Note: the PDK is modified. The flow below ran on ASAP7 with modified .lib files, in which the cells' delays, pin capacitances and power were randomly rescaled. The results are therefore not those of the original ASAP7. The other PDK files (.lef, .gds, wire RC) are unchanged.

$ cat config.mk
export PLATFORM = asap7
export DESIGN_NAME = instr_fetch_mem
export DESIGN_NICKNAME = d
export VERILOG_FILES = /design/src/rtl/instr_fetch_mem.sv
export SDC_FILE = /design/constraint.sdc
export NUM_CORES = 2
export LEC_CHECK = 0
export BUFFER_PORTS_ARGS = -buffer_cell BUFx2_ASAP7_75t_R
export CORE_MARGIN = 2.5
export CORE_UTILIZATION = 26
export CORNER = TC
export DETAILED_ROUTE_END_ITERATION = 6
export GPL_TIMING_DRIVEN = 0
export SETUP_SLACK_MARGIN = 40.0
export SLEW_MARGIN = 40
export SYNTH_ARGS = -nofsm -noshare
export SYNTH_HDL_FRONTEND = slang
export SYNTH_SLANG_ARGS = --single-unit
export TC_NLDM_LIB_FILES = /design/modified/asap7sc7p5t_AO_RVT_TT_nldm_211120.lib /design/modified/asap7sc7p5t_INVBUF_RVT_TT_nldm_220122.lib /design/modified/asap7sc7p5t_OA_RVT_TT_nldm_211120.lib /design/modified/asap7sc7p5t_SIMPLE_RVT_TT_nldm_211120.lib /design/modified/asap7sc7p5t_SEQ_RVT_TT_nldm_220123.lib
$ cat constraint.sdc
# times in ps, capacitances in fF
create_clock -name clk -period 350 [get_ports clk]
set_input_delay 52.5 -clock clk [delete_from_list [all_inputs] [get_ports clk]]
set_output_delay 52.5 -clock clk [all_outputs]
set_load 1 [all_outputs]
$ cat src/rtl/instr_fetch_mem.sv
// Clocked instruction memory with a valid/ready fetch port, 1-cycle read latency,
// PC fault flags, sticky HALT detection and a run-time load port.
module instr_fetch_mem #(
  parameter int          DATA_W  = 32,
  parameter int          ADDR_W  = 32,
  parameter int          DEPTH   = 64,
  parameter logic [5:0]  HALT_OP = 6'b111111,
  localparam int         LA_W    = (DEPTH > 1) ? $clog2(DEPTH) : 1
) (
  input  logic              clk,
  input  logic              rst,
  input  logic              load_en,
  input  logic [LA_W-1:0]   load_addr,
  input  logic [DATA_W-1:0] load_data,
  input  logic              req_valid,
  output logic              req_ready,
  input  logic [ADDR_W-1:0] req_pc,
  output logic              rsp_valid,
  input  logic              rsp_ready,
  output logic [DATA_W-1:0] rsp_instr,
  output logic [ADDR_W-1:0] rsp_pc,
  output logic [1:0]        rsp_fault,
  output logic              halted
);

  localparam logic [1:0]        FLT_OK    = 2'b00;
  localparam logic [1:0]        FLT_ALIGN = 2'b01;
  localparam logic [1:0]        FLT_RANGE = 2'b10;
  localparam logic [LA_W:0]     DEPTH_LA  = (LA_W+1)'(DEPTH);
  localparam logic [ADDR_W-1:0] DEPTH_PC  = ADDR_W'(DEPTH);

  logic [DATA_W-1:0] mem_q [DEPTH] = '{default: '0};

  logic              rsp_valid_q, rsp_valid_d;
  logic [DATA_W-1:0] rsp_instr_q, rsp_instr_d;
  logic [ADDR_W-1:0] rsp_pc_q,    rsp_pc_d;
  logic [1:0]        rsp_fault_q, rsp_fault_d;
  logic              halted_q,    halted_d;

  logic              accept, consume, halt_hit;
  logic [ADDR_W-1:0] word_idx;
  logic [1:0]        fault_code;
  logic [DATA_W-1:0] rd_word;

  // Address decode and fault classification; misalignment outranks range.
  always_comb begin
    word_idx   = req_pc >> 2;
    fault_code = FLT_OK;
    if (req_pc[1:0] != 2'b00)       fault_code = FLT_ALIGN;
    else if (word_idx >= DEPTH_PC)  fault_code = FLT_RANGE;
    rd_word = (fault_code == FLT_OK) ? mem_q[word_idx[LA_W-1:0]] : '0;
  end

  always_comb begin
    req_ready = !halted_q && (!rsp_valid_q || rsp_ready);
    accept    = req_valid && req_ready;
    consume   = rsp_valid_q && rsp_ready;
    halt_hit  = consume && (rsp_fault_q == FLT_OK) &&
                (rsp_instr_q[DATA_W-1 -: 6] == HALT_OP);

    rsp_valid_d = rsp_valid_q;
    rsp_instr_d = rsp_instr_q;
    rsp_pc_d    = rsp_pc_q;
    rsp_fault_d = rsp_fault_q;
    halted_d    = halted_q || halt_hit;

    // A consumed HALT freezes the port; a request offered alongside it is dropped.
    if (halt_hit) begin
      rsp_valid_d = 1'b0;
    end else if (accept) begin
      rsp_valid_d = 1'b1;
      rsp_instr_d = rd_word;
      rsp_pc_d    = req_pc;
      rsp_fault_d = fault_code;
    end else if (consume) begin
      rsp_valid_d = 1'b0;
    end
  end

  always_ff @(posedge clk) begin
    if (rst) begin
      rsp_valid_q <= 1'b0;
      rsp_instr_q <= '0;
      rsp_pc_q    <= '0;
      rsp_fault_q <= FLT_OK;
      halted_q    <= 1'b0;
    end else begin
      rsp_valid_q <= rsp_valid_d;
      rsp_instr_q <= rsp_instr_d;
      rsp_pc_q    <= rsp_pc_d;
      rsp_fault_q <= rsp_fault_d;
      halted_q    <= halted_d;
    end
  end

  // Load port is independent of reset; the read above sees the pre-write word.
  always_ff @(posedge clk) begin
    if (load_en && ({1'b0, load_addr} < DEPTH_LA)) begin
      mem_q[load_addr] <= load_data;
    end
  end

`ifndef SYNTHESIS
  always_ff @(posedge clk) begin
    if (!rst && consume) begin
      $display("ifm consume: pc=%h instr=%h code=%0d op=%b",
               rsp_pc_q, rsp_instr_q, rsp_fault_q, rsp_instr_q[DATA_W-1 -: 6]);
    end
  end
`endif

  assign rsp_valid = rsp_valid_q;
  assign rsp_instr = rsp_instr_q;
  assign rsp_pc    = rsp_pc_q;
  assign rsp_fault = rsp_fault_q;
  assign halted    = halted_q;

endmodule
$ cat asap7_excerpts/config.mk
# Excerpt of asap7/config.mk
# A value set with ?= is a default, which the design's own settings replace.
export DONT_USE_CELLS          = *x1p*_ASAP7* *xp*_ASAP7*
export DONT_USE_CELLS          += SDF* ICG*
export PLACE_DENSITY ?= 0.60
export MIN_ROUTING_LAYER       ?= M2
export MIN_CLK_ROUTING_LAYER   ?= M4
export MAX_ROUTING_LAYER       ?= M7
$ cat asap7_excerpts/tech.lef
# Excerpt of asap7/lef/asap7_tech_1x_201209.lef
LAYER M1
  TYPE ROUTING ;
  DIRECTION VERTICAL ;
  PITCH 0.036 ;
  WIDTH 0.018 ;
END M1
LAYER M2
  TYPE ROUTING ;
  DIRECTION HORIZONTAL ;
  WIDTH 0.018 ;
  PITCH 0.045 0.036 ;
END M2
LAYER M3
  TYPE ROUTING ;
  DIRECTION VERTICAL ;
  PITCH 0.036 ;
  WIDTH 0.018 ;
END M3
LAYER M4
  TYPE ROUTING ;
  DIRECTION HORIZONTAL ;
  PITCH 0.048 ;
  WIDTH 0.024 ;
END M4
LAYER M5
  TYPE ROUTING ;
  DIRECTION VERTICAL ;
  PITCH 0.048 ;
  WIDTH 0.024 ;
END M5
LAYER M6
  TYPE ROUTING ;
  DIRECTION HORIZONTAL ;
  PITCH 0.064 ;
  WIDTH 0.032 ;
END M6
LAYER M7
  TYPE ROUTING ;
  DIRECTION VERTICAL ;
  PITCH 0.064 ;
  WIDTH 0.032 ;
  TYPE ROUTING ;
  DIRECTION VERTICAL ;
END M7
# Excerpt of asap7/lef/asap7sc7p5t_28_R_1x_220121a.lef
SITE asap7sc7p5t
  CLASS CORE ;
  SIZE 0.054 BY 0.270 ;
END asap7sc7p5t
$ cat asap7_excerpts/setRC.tcl
# Excerpt of asap7/setRC.tcl
# Resistance in kohm and capacitance in fF, per um of wire. Final timing uses extracted values instead.
set_layer_rc -layer M2 -resistance 4.62311E-02 -capacitance 1.84542E-01
set_layer_rc -layer M3 -resistance 3.63251E-02 -capacitance 1.53955E-01
set_layer_rc -layer M4 -resistance 2.03083E-02 -capacitance 1.89434E-01
set_layer_rc -layer M5 -resistance 1.93005E-02 -capacitance 1.71593E-01
set_layer_rc -layer M6 -resistance 1.18619E-02 -capacitance 1.76146E-01
set_layer_rc -layer M7 -resistance 1.25311E-02 -capacitance 1.47030E-01
set_wire_rc -signal -resistance 3.23151E-02 -capacitance 1.73323E-01
set_wire_rc -clock -resistance 5.13971E-02 -capacitance 1.44549E-01
$ cat asap7_excerpts/modified/cells.lib
/* modified .lib (not the original values) */
/* An excerpt, not the whole library; the values are the modified ones that the flow read. It holds,
   for a selection of cell families, the type with the most total area after synthesis. Some cells
   of the worst setup path after layout are included. Some of that path's arcs have their delay
   table, with only the index points near the path's slews and loads. Of an arc's conditions, only
   those that set its delay on the path are kept. The other tables are samples, cut to their first
   index points. All files have the units and conditions of the first. Other cells, attributes and
   tables are omitted. */
/* /design/modified/asap7sc7p5t_AO_RVT_TT_nldm_211120.lib (modified) */
library (asap7sc7p5t_AO_RVT_TT_nldm_211120) {
  delay_model : table_lookup;
  capacitive_load_unit (1,ff);
  leakage_power_unit : "1pW";
  time_unit : "1ps";
  voltage_unit : "1V";
  nom_voltage : 0.7;
  lu_table_template (delay_template_7x7_x1) {
    variable_1 : input_net_transition;
    variable_2 : total_output_net_capacitance;
  }
  power_lut_template (power_template_7x7_x1) {
    variable_1 : input_transition_time;
    variable_2 : total_output_net_capacitance;
  }
  cell (AO21x1_ASAP7_75t_R) {
    area : 0.08748;
    leakage_power () {
      value : 148.026;
    }
    pin (Y) {
      direction : output;
      function : "(A1 * A2) + (B)";
      internal_power () {
        related_pin : "B";
        when : "(!A1 * !A2)";
        rise_power (power_template_7x7_x1) {
          index_1 ("5, 10, 20");
          index_2 ("0.72, 1.44");
          values ( \
            "0.127351, 0.132459", \
            "0.122109, 0.126929", \
            "0.116973, 0.121035" \
          );
        }
      }
    }
    pin (A1) {
      direction : input;
      capacitance : 0.372537;
      rise_capacitance : 0.372537;
      fall_capacitance : 0.366811;
    }
    pin (A2) {
      direction : input;
      capacitance : 0.381913;
      rise_capacitance : 0.381913;
      fall_capacitance : 0.381639;
    }
    pin (B) {
      direction : input;
      capacitance : 0.382394;
      rise_capacitance : 0.378222;
      fall_capacitance : 0.382394;
    }
  }
  cell (AO22x1_ASAP7_75t_R) {
    area : 0.13122;
    pin (Y) {
      direction : output;
      function : "(A1 * A2) + (B1 * B2)";
      timing () {
        related_pin : "B1";
        timing_sense : positive_unate;
        timing_type : combinational;
        when : "(!A1 * A2 * B2)";
        cell_fall (delay_template_7x7_x1) {
          index_1 ("10, 20, 40, 80");
          index_2 ("0.72, 1.44");
          values ( \
            "26.1323, 29.4411", \
            "29.4518, 32.7635", \
            "35.6188, 38.9376", \
            "45.0064, 48.4855" \
          );
        }
      }
    }
    pin (A1) {
      direction : input;
      capacitance : 0.250102;
      rise_capacitance : 0.250102;
      fall_capacitance : 0.249733;
    }
    pin (A2) {
      direction : input;
      capacitance : 0.273746;
      rise_capacitance : 0.270854;
      fall_capacitance : 0.273746;
    }
    pin (B1) {
      direction : input;
      capacitance : 0.265944;
      rise_capacitance : 0.265944;
      fall_capacitance : 0.262365;
    }
    pin (B2) {
      direction : input;
      capacitance : 0.283706;
      rise_capacitance : 0.283706;
      fall_capacitance : 0.28357;
    }
  }
}
/* /design/modified/asap7sc7p5t_INVBUF_RVT_TT_nldm_220122.lib (modified) */
library (asap7sc7p5t_INVBUF_RVT_TT_nldm_211120) {
  lu_table_template (delay_template_7x7_x1) {
    variable_1 : input_net_transition;
    variable_2 : total_output_net_capacitance;
  }
  power_lut_template (power_template_7x7_x1) {
    variable_1 : input_transition_time;
    variable_2 : total_output_net_capacitance;
  }
  cell (BUFx12f_ASAP7_75t_R) {
    area : 0.26244;
    pin (Y) {
      direction : output;
      function : "A";
      timing () {
        related_pin : "A";
        timing_sense : positive_unate;
        timing_type : combinational;
        cell_fall (delay_template_7x7_x1) {
          index_1 ("5, 10, 20");
          index_2 ("11.52, 23.04, 46.08");
          values ( \
            "21.5918, 26.1594, 34.2593", \
            "23.7664, 28.3565, 36.4617", \
            "27.8176, 32.3759, 40.4859" \
          );
        }
      }
    }
    pin (A) {
      direction : input;
      capacitance : 1.59316;
      rise_capacitance : 1.59316;
      fall_capacitance : 1.59216;
    }
  }
  cell (BUFx2_ASAP7_75t_R) {
    area : 0.0729;
    leakage_power () {
      value : 121.419;
    }
    pin (Y) {
      direction : output;
      function : "A";
      timing () {
        related_pin : "A";
        timing_sense : positive_unate;
        timing_type : combinational;
        cell_fall (delay_template_7x7_x1) {
          index_1 ("10, 20");
          index_2 ("1.44, 2.88");
          values ( \
            "23.379, 26.9407", \
            "27.6478, 31.1102" \
          );
        }
      }
      internal_power () {
        related_pin : "A";
        rise_power (power_template_7x7_x1) {
          index_1 ("5, 10, 20");
          index_2 ("1.44, 2.88, 5.76");
          values ( \
            "0.137296, 0.143862, 0.149791", \
            "0.134417, 0.140438, 0.147152", \
            "0.128423, 0.132267, 0.136578" \
          );
        }
      }
    }
    pin (A) {
      direction : input;
      capacitance : 0.36331;
      rise_capacitance : 0.36331;
      fall_capacitance : 0.363276;
    }
  }
  cell (BUFx3_ASAP7_75t_R) {
    area : 0.08748;
    pin (Y) {
      direction : output;
      function : "A";
      timing () {
        related_pin : "A";
        timing_sense : positive_unate;
        timing_type : combinational;
        cell_fall (delay_template_7x7_x1) {
          index_1 ("10, 20, 40, 80, 160");
          index_2 ("23.04, 46.08");
          values ( \
            "50.6846, 79.768", \
            "54.7077, 83.7605", \
            "62.2704, 91.2738", \
            "73.0904, 102.106", \
            "88.0221, 117.078" \
          );
        }
      }
    }
    pin (A) {
      direction : input;
      capacitance : 0.428121;
      rise_capacitance : 0.428121;
      fall_capacitance : 0.428105;
    }
  }
  cell (INVx1_ASAP7_75t_R) {
    area : 0.04374;
    leakage_power () {
      value : 32.23;
    }
    pin (Y) {
      direction : output;
      function : "!A";
      timing () {
        related_pin : "A";
        timing_sense : negative_unate;
        timing_type : combinational;
        cell_rise (delay_template_7x7_x1) {
          index_1 ("5, 10");
          index_2 ("0.72, 1.44");
          values ( \
            "4.62779, 6.59364", \
            "5.82857, 7.78265" \
          );
        }
      }
    }
    pin (A) {
      direction : input;
      capacitance : 0.440149;
      rise_capacitance : 0.440149;
      fall_capacitance : 0.439949;
    }
  }
}
/* /design/modified/asap7sc7p5t_OA_RVT_TT_nldm_211120.lib (modified) */
library (asap7sc7p5t_OA_RVT_TT_nldm_211120) {
  lu_table_template (delay_template_7x7_x1) {
    variable_1 : input_net_transition;
    variable_2 : total_output_net_capacitance;
  }
  cell (OA211x2_ASAP7_75t_R) {
    area : 0.11664;
    leakage_power () {
      value : 107.743;
    }
    pin (Y) {
      direction : output;
      function : "(A1 * B * C) + (A2 * B * C)";
      timing () {
        related_pin : "A2";
        timing_sense : positive_unate;
        timing_type : combinational;
        cell_fall (delay_template_7x7_x1) {
          index_1 ("80, 160");
          index_2 ("1.44, 2.88");
          values ( \
            "65.0188, 70.0273", \
            "83.5785, 88.9966" \
          );
        }
      }
    }
    pin (A1) {
      direction : input;
      capacitance : 0.468568;
      rise_capacitance : 0.463798;
      fall_capacitance : 0.468568;
    }
    pin (A2) {
      direction : input;
      capacitance : 0.496232;
      rise_capacitance : 0.495985;
      fall_capacitance : 0.496232;
    }
    pin (B) {
      direction : input;
      capacitance : 0.37806;
      rise_capacitance : 0.37806;
      fall_capacitance : 0.372047;
    }
    pin (C) {
      direction : input;
      capacitance : 0.388276;
      rise_capacitance : 0.388276;
      fall_capacitance : 0.380022;
    }
  }
}
/* /design/modified/asap7sc7p5t_SIMPLE_RVT_TT_nldm_211120.lib (modified) */
library (asap7sc7p5t_SIMPLE_RVT_TT_nldm_211120) {
  lu_table_template (delay_template_7x7_x1) {
    variable_1 : input_net_transition;
    variable_2 : total_output_net_capacitance;
  }
  cell (AND2x2_ASAP7_75t_R) {
    area : 0.08748;
    leakage_power () {
      value : 124.322;
    }
    pin (Y) {
      direction : output;
      function : "(A * B)";
      timing () {
        related_pin : "A";
        timing_sense : positive_unate;
        timing_type : combinational;
        cell_rise (delay_template_7x7_x1) {
          index_1 ("5, 10");
          index_2 ("1.44, 2.88");
          values ( \
            "18.4443, 21.8454", \
            "19.594, 22.9849" \
          );
        }
      }
    }
    pin (A) {
      direction : input;
      capacitance : 0.483326;
      rise_capacitance : 0.483326;
      fall_capacitance : 0.470103;
    }
    pin (B) {
      direction : input;
      capacitance : 0.526322;
      rise_capacitance : 0.526025;
      fall_capacitance : 0.526322;
    }
  }
  cell (NAND2x1_ASAP7_75t_R) {
    area : 0.08748;
    leakage_power () {
      value : 82.112;
    }
    pin (Y) {
      direction : output;
      function : "(!A) + (!B)";
      timing () {
        related_pin : "A";
        timing_sense : negative_unate;
        timing_type : combinational;
        cell_rise (delay_template_7x7_x1) {
          index_1 ("5, 10");
          index_2 ("0.72, 1.44");
          values ( \
            "7.47151, 9.60574", \
            "8.7066, 10.9109" \
          );
        }
      }
    }
    pin (A) {
      direction : input;
      capacitance : 0.643619;
      rise_capacitance : 0.643619;
      fall_capacitance : 0.620081;
    }
    pin (B) {
      direction : input;
      capacitance : 0.643715;
      rise_capacitance : 0.642748;
      fall_capacitance : 0.643715;
    }
  }
  cell (NOR2x1_ASAP7_75t_R) {
    area : 0.08748;
    leakage_power () {
      value : 79.6009;
    }
    pin (Y) {
      direction : output;
      function : "(!A * !B)";
      timing () {
        related_pin : "A";
        timing_sense : negative_unate;
        timing_type : combinational;
        cell_rise (delay_template_7x7_x1) {
          index_1 ("5, 10");
          index_2 ("0.72, 1.44");
          values ( \
            "6.93212, 9.02769", \
            "8.05518, 10.1673" \
          );
        }
      }
    }
    pin (A) {
      direction : input;
      capacitance : 0.730993;
      rise_capacitance : 0.703532;
      fall_capacitance : 0.730993;
    }
    pin (B) {
      direction : input;
      capacitance : 0.742541;
      rise_capacitance : 0.742541;
      fall_capacitance : 0.740738;
    }
  }
  cell (OR2x2_ASAP7_75t_R) {
    area : 0.08748;
    leakage_power () {
      value : 100.625;
    }
    pin (Y) {
      direction : output;
      function : "(A) + (B)";
    }
    pin (A) {
      direction : input;
      capacitance : 0.420575;
      rise_capacitance : 0.41123;
      fall_capacitance : 0.420575;
    }
    pin (B) {
      direction : input;
      capacitance : 0.432234;
      rise_capacitance : 0.432234;
      fall_capacitance : 0.431234;
    }
  }
  cell (OR3x1_ASAP7_75t_R) {
    area : 0.08748;
    pin (Y) {
      direction : output;
      function : "(A) + (B) + (C)";
      timing () {
        related_pin : "B";
        timing_sense : positive_unate;
        timing_type : combinational;
        cell_fall (delay_template_7x7_x1) {
          index_1 ("10, 20");
          index_2 ("0.72, 1.44, 2.88, 5.76");
          values ( \
            "33.999, 38.2659, 45.3319, 57.5804", \
            "36.8497, 41.1183, 48.1802, 60.4307" \
          );
        }
      }
    }
    pin (A) {
      direction : input;
      capacitance : 0.490952;
      rise_capacitance : 0.490952;
      fall_capacitance : 0.489212;
    }
    pin (B) {
      direction : input;
      capacitance : 0.459041;
      rise_capacitance : 0.449647;
      fall_capacitance : 0.459041;
    }
    pin (C) {
      direction : input;
      capacitance : 0.459279;
      rise_capacitance : 0.449008;
      fall_capacitance : 0.459279;
    }
  }
}
/* /design/modified/asap7sc7p5t_SEQ_RVT_TT_nldm_220123.lib (modified) */
library (asap7sc7p5t_SEQ_RVT_TT_nldm_220123) {
  lu_table_template (delay_template_7x7) {
    variable_1 : input_net_transition;
    variable_2 : total_output_net_capacitance;
  }
  power_lut_template (passive_power_template_7x1) {
    variable_1 : input_transition_time;
  }
  cell (DFFHQNx1_ASAP7_75t_R) {
    area : 0.2916;
    leakage_power () {
      value : 130.95;
    }
    pin (QN) {
      direction : output;
      function : "IQN";
      timing () {
        related_pin : "CLK";
        timing_sense : non_unate;
        timing_type : rising_edge;
        cell_rise (delay_template_7x7) {
          index_1 ("5, 10, 20");
          index_2 ("0.72, 1.44");
          values ( \
            "50.1676, 55.3816", \
            "52.0141, 57.234", \
            "55.5005, 60.7219" \
          );
        }
      }
    }
    pin (CLK) {
      direction : input;
      capacitance : 0.422515;
      rise_capacitance : 0.422276;
      fall_capacitance : 0.422515;
      internal_power () {
        when : "(!D * !QN)";
        fall_power (passive_power_template_7x1) {
          index_1 ("5, 10, 20");
          values ( \
            "0.682866, 0.678782, 0.671762" \
          );
        }
      }
    }
    pin (D) {
      direction : input;
      capacitance : 0.497352;
      rise_capacitance : 0.497352;
      fall_capacitance : 0.494578;
    }
    ff (IQN,IQNN) {
      clocked_on : "CLK";
      next_state : "!D";
    }
  }
}
# results with the modified .lib
The excerpt's cells in the synthesized netlist.
Cells by type: DFFHQNx1 (count 2116, area of all instances 617.026 sq um); BUFx2 (count 3048, area of all instances 222.199 sq um); AO21x1 (count 2236, area of all instances 195.605 sq um); NOR2x1 (count 2073, area of all instances 181.346 sq um); OA211x2 (count 862, area of all instances 100.544 sq um); NAND2x1 (count 981, area of all instances 85.818 sq um); INVx1 (count 817, area of all instances 35.736 sq um); AND2x2 (count 168, area of all instances 14.697 sq um); OR2x2 (count 112, area of all instances 9.798 sq um); OR3x1 (count 85, area of all instances 7.436 sq um); BUFx3 (count 76, area of all instances 6.648 sq um); BUFx12f (count 9, area of all instances 2.362 sq um); AO22x1 (count 6, area of all instances 0.787 sq um); other types (23) (count 551, area of all instances 68.278 sq um); total (count 13140, area of all instances 1548.279 sq um).

Slew, load and delay along the final worst setup path. Loads are pin plus wire capacitance. Wire resistance can move a delay away from a plain table lookup.

Path kind: input to register. Input arrival: 52.5 ps.

Arc by arc: BUFx12f (pins A -> Y, edges fall -> fall, wire delay to the input 0.2 ps, slew at the input 0.5 ps, load capacitance 17.04 fF, cell delay 16.7 ps, output arrival 69.3 ps); BUFx3 (pins A -> Y, edges fall -> fall, wire delay to the input 9.7 ps, slew at the input 37.3 ps, load capacitance 25.00 fF, cell delay 58.7 ps, output arrival 137.7 ps); BUFx3 (pins A -> Y, edges fall -> fall, wire delay to the input 4.2 ps, slew at the input 79.7 ps, load capacitance 28.84 fF, cell delay 70.1 ps, output arrival 212.0 ps); BUFx3 (pins A -> Y, edges fall -> fall, wire delay to the input 25.5 ps, slew at the input 118.4 ps, load capacitance 29.71 fF, cell delay 83.3 ps, output arrival 320.8 ps); OA211x2 (pins A2 -> Y, edges fall -> fall, wire delay to the input 6.2 ps, slew at the input 95.2 ps, load capacitance 0.72 fF, cell delay 66.0 ps, output arrival 393.0 ps); OR3x1 (pins B -> Y, edges fall -> fall, wire delay to the input 0.1 ps, slew at the input 19.0 ps, load capacitance 1.86 fF, cell delay 42.7 ps, output arrival 435.8 ps); AO21x1 (pins A2 -> Y, edges fall -> fall, wire delay to the input 0.5 ps, slew at the input 26.5 ps, load capacitance 3.56 fF, cell delay 35.0 ps, output arrival 471.3 ps); AO33x2 (pins B1 -> Y, edges fall -> fall, wire delay to the input 1.4 ps, slew at the input 31.6 ps, load capacitance 5.57 fF, cell delay 55.5 ps, output arrival 528.2 ps); AO22x1 (pins B1 -> Y, edges fall -> fall, wire delay to the input 2.0 ps, slew at the input 32.4 ps, load capacitance 0.61 fF, cell delay 32.8 ps, output arrival 563.0 ps); BUFx2 (pins A -> Y, edges fall -> fall, wire delay to the input 0.1 ps, slew at the input 10.7 ps, load capacitance 0.56 fF, cell delay 21.5 ps, output arrival 584.5 ps).

Arrival: 584.5 ps. Data required time: 479.4 ps. Setup slack: -105.1 ps.

# results with the modified .lib
==> results.ini <==
[clock_tree]
cts_tree=done
insertion_delay_ps=147
cts-root-buf=BUFx16f
htreeDepth=4
clockBufferDepth=4
clkTransAtPathRegs_ps=19
clock-sinks=2116
numCtsBuffers=157

[synth]
synth_commonest_cells=3048 x BUFx2, 2236 x AO21x1, 2116 x DFFHQNx1, 2073 x NOR2x1, 981 x NAND2x1
synth.most_common_cell=BUFx2
synth_cells=13140
avgSynthCellArea_um2=0.1178
async_flop_share=0
synth_area_leader_cell=DFFHQNx1
yosysUniqueCellTypes=36
dominantRegCellSynth=DFFHQNx1
yosysSeqAreaShare=0.3985
synth_area_um2=1548
synth-warning-count=1
synth_top_area_share=0.3985
synth_seq_cells=2116
synth_area_leaders=DFFHQNx1 40%, BUFx2 14%, AO21x1 13%
synth_nets=13215

[drt]
routed_via_density=9.207
wl_m2_um=23190
wl_m3_um=34070
vias=134658
ant_nets=0
routed_wl_um=83200
drt_iter0_drc=4012
route.m4.wl_um=18460
drc=0
wire_per_inst_um=5.689
firstDrtPassIters=6

[grt]
track_usage=0.1389
grt_pass1_wl_um=100100
grt_pass1_vias=99064
overflow=0
grt_max_degree=20

[critical_path]
reg2reg_depth=9
setup.worst_path.end_class=flop
required_ps=479
start_kind=primary input
worstPathArrival_ps=585
cp_max_fo=11
crit_type=primary input to flop

[pwr]
sequentialPowerShare=0.494
pwr-share-comb=0.246
power_density_nw_per_um2=14520
intPower_w=0.01862
clockPowerShare=0.260
p_sw_w=0.005997
p_sw_frac=0.2436
p_leak_nw=1177
ir_worst_vdd_mv=4.936

[sta]
fin_ws_ps=-105.1
drv_slew=0
rsz0062_at_grt=yes
hold_violations=0
worst_pin_slew_ps=194.5
max_freq_mhz=2197
setup_viol=64
hold_ws_ps=11.50
fin_skew_ps=13.05
relSlewSlack=0.3921
fin_crit_sh=1.300
min_period_ps=455.1
tns_ps=-3008

[cells_and_area]
area.sequential_um2=617.0
drive_gt1_frac=0.3665
diodes=0
utilization=0.2857
multi_input_area_um2=662.0
areaGrowthSynthToFinish_pct=9.505
nets=13587
fillerInstances=26235
fin_cells=14625

[die]
start_util=0.2609
die_h_um=82.17
core.rowCount=285
core_um2=5934
dieArea_um2=6752
die_w_um=82.17
ios=144

[placed_design]
dp_hpwl_um=56660
port_buffers=102
globalplace.congestion=0.7489
dp_slack_ps=-293.3
dp.cells=14247

[outcome]
violations=setup timing
outcome=finished, violations left

[worst_hold_path]
hold_depth=4
min_path_type=primary input to flop

[job]
maxCapViolCount=0

state kept, by name, summed over array words and instances (netlist names):
register / cells
rsp_fault: 2
mem_q: 2048
rsp_valid: 1
halted: 1
rsp_instr: 32
rsp_pc: 32
kinds of logic (layout without fill, tap and decap cells):
| family | after synthesis | in the layout | share of synthesized area |
|---|---|---|---|
| compound gates | 3435 | 3435 | 0.2211 |
| buf+inv | 3979 | 4464 | 0.1746 |
| flops | 2116 | 2116 | 0.3985 |
| simple gates | 3610 | 3610 | 0.2058 |
cells in the final DEF, fill, tap and decap left out, types with 8 or more instances in the layout:
cell type	instances
AO32x1	19
OA33x2	74
NAND2x1	973
AO33x2	56
BUFx16f	20
NOR2x1	2073
OR5x1	30
DFFHQNx1	2116
AND3x1	46
INVx4	10
AO221x1	25
OA21x2	43
AOI211x1	47
BUFx24	142
BUFx4	9
BUFx6f	143
OA211x2	862
BUFx12f	44
OR4x1	80
AND4x1	19
INVx2	33
OAI21x1	23
BUFx2	2938
OR2x2	112
BUFx3	186
BUFx4f	81
INVx3	29
OR3x1	84
NAND2x2	8
AOI21x1	40
AND2x2	166
AO21x1	2234
INVx1	810
worst paths after layout:
kind | startpoint | to | slack [ps]
worst min-delay path | load_data[27] | mem_q[3][27]$_DFFE_PP_ | 11
worst max register to register | rsp_fault[0]$_SDFFE_PP0P_ | rsp_instr[0]$_SDFFE_PP0P_ | -81
worst max-delay path | req_pc[3] | rsp_instr[20]$_SDFFE_PP0P_ | -105
worst min register to register | rsp_fault[1]$_SDFFE_PP0P_ | rsp_fault[1]$_SDFFE_PP0P_ | 71
power by group through the flow:
stage / clock network, W / logic (W) / registers, W
finish: 0.00639 / 0.00606 / 0.0122
global route: 0.00648 / 0.00615 / 0.0122
CTS: 0.00625 / 0.00584 / 0.0121
detailed placement: 0 / 0.00576 / 0.0124
global placement: 0 / 0.00574 / 0.0124
floorplan: 0 / 0.00479 / 0.0123
metal layers:
layer / GRT usage / part of all wire
M2: 0.2581 / 0.28
M3: 0.2452 / 0.41
M4: 0.1170 / 0.22
M5: 0.07092 / 0.086
M6: 0.0005529 / 0.0036
M7: 0.00004851 / 0.00025
layout make-up:
class,instances,area share
Inverter,819,0.02121
Timing Repair Buffer,213,0.01184
Buffer,3160,0.1483
Tap cell,1000,0.01720
Clock buffer,192,0.04155
Multi-Input combinational cell,7045,0.3905
Clock inverter,80,0.005504
Sequential cell,2116,0.3639
critical path, stage by stage:
cell	delay [ps]
BUFx12f	17
BUFx3	59
BUFx3	70
BUFx3	83
OA211x2	66
OR3x1	43
AO21x1	35
AO33x2	56
AO22x1	33
BUFx2	21
repair_timing:
item | 4_1_cts | 5_1_grt
hold buffers | 60 | 0
hold endpoints to repair | 111 | 0
setup buffers | 10 | 25
pin swaps | 20 | 14
endpoints found under the setup margin | 74 | 68
gates resized for setup | 377 | 121
cloned | 4 | 7
through the flow:
step / power (W) / area (um^2)
final: 0.02461 / 1695
after global routing: 0.02485 / 1695
after CTS: 0.02424 / 1687
after detailed placement: 0.01817 / 1593
after global placement: 0.01814 / 1591
after floorplan: 0.01706 / 1555
No activity file was read; power rests on OpenSTA's default activity.
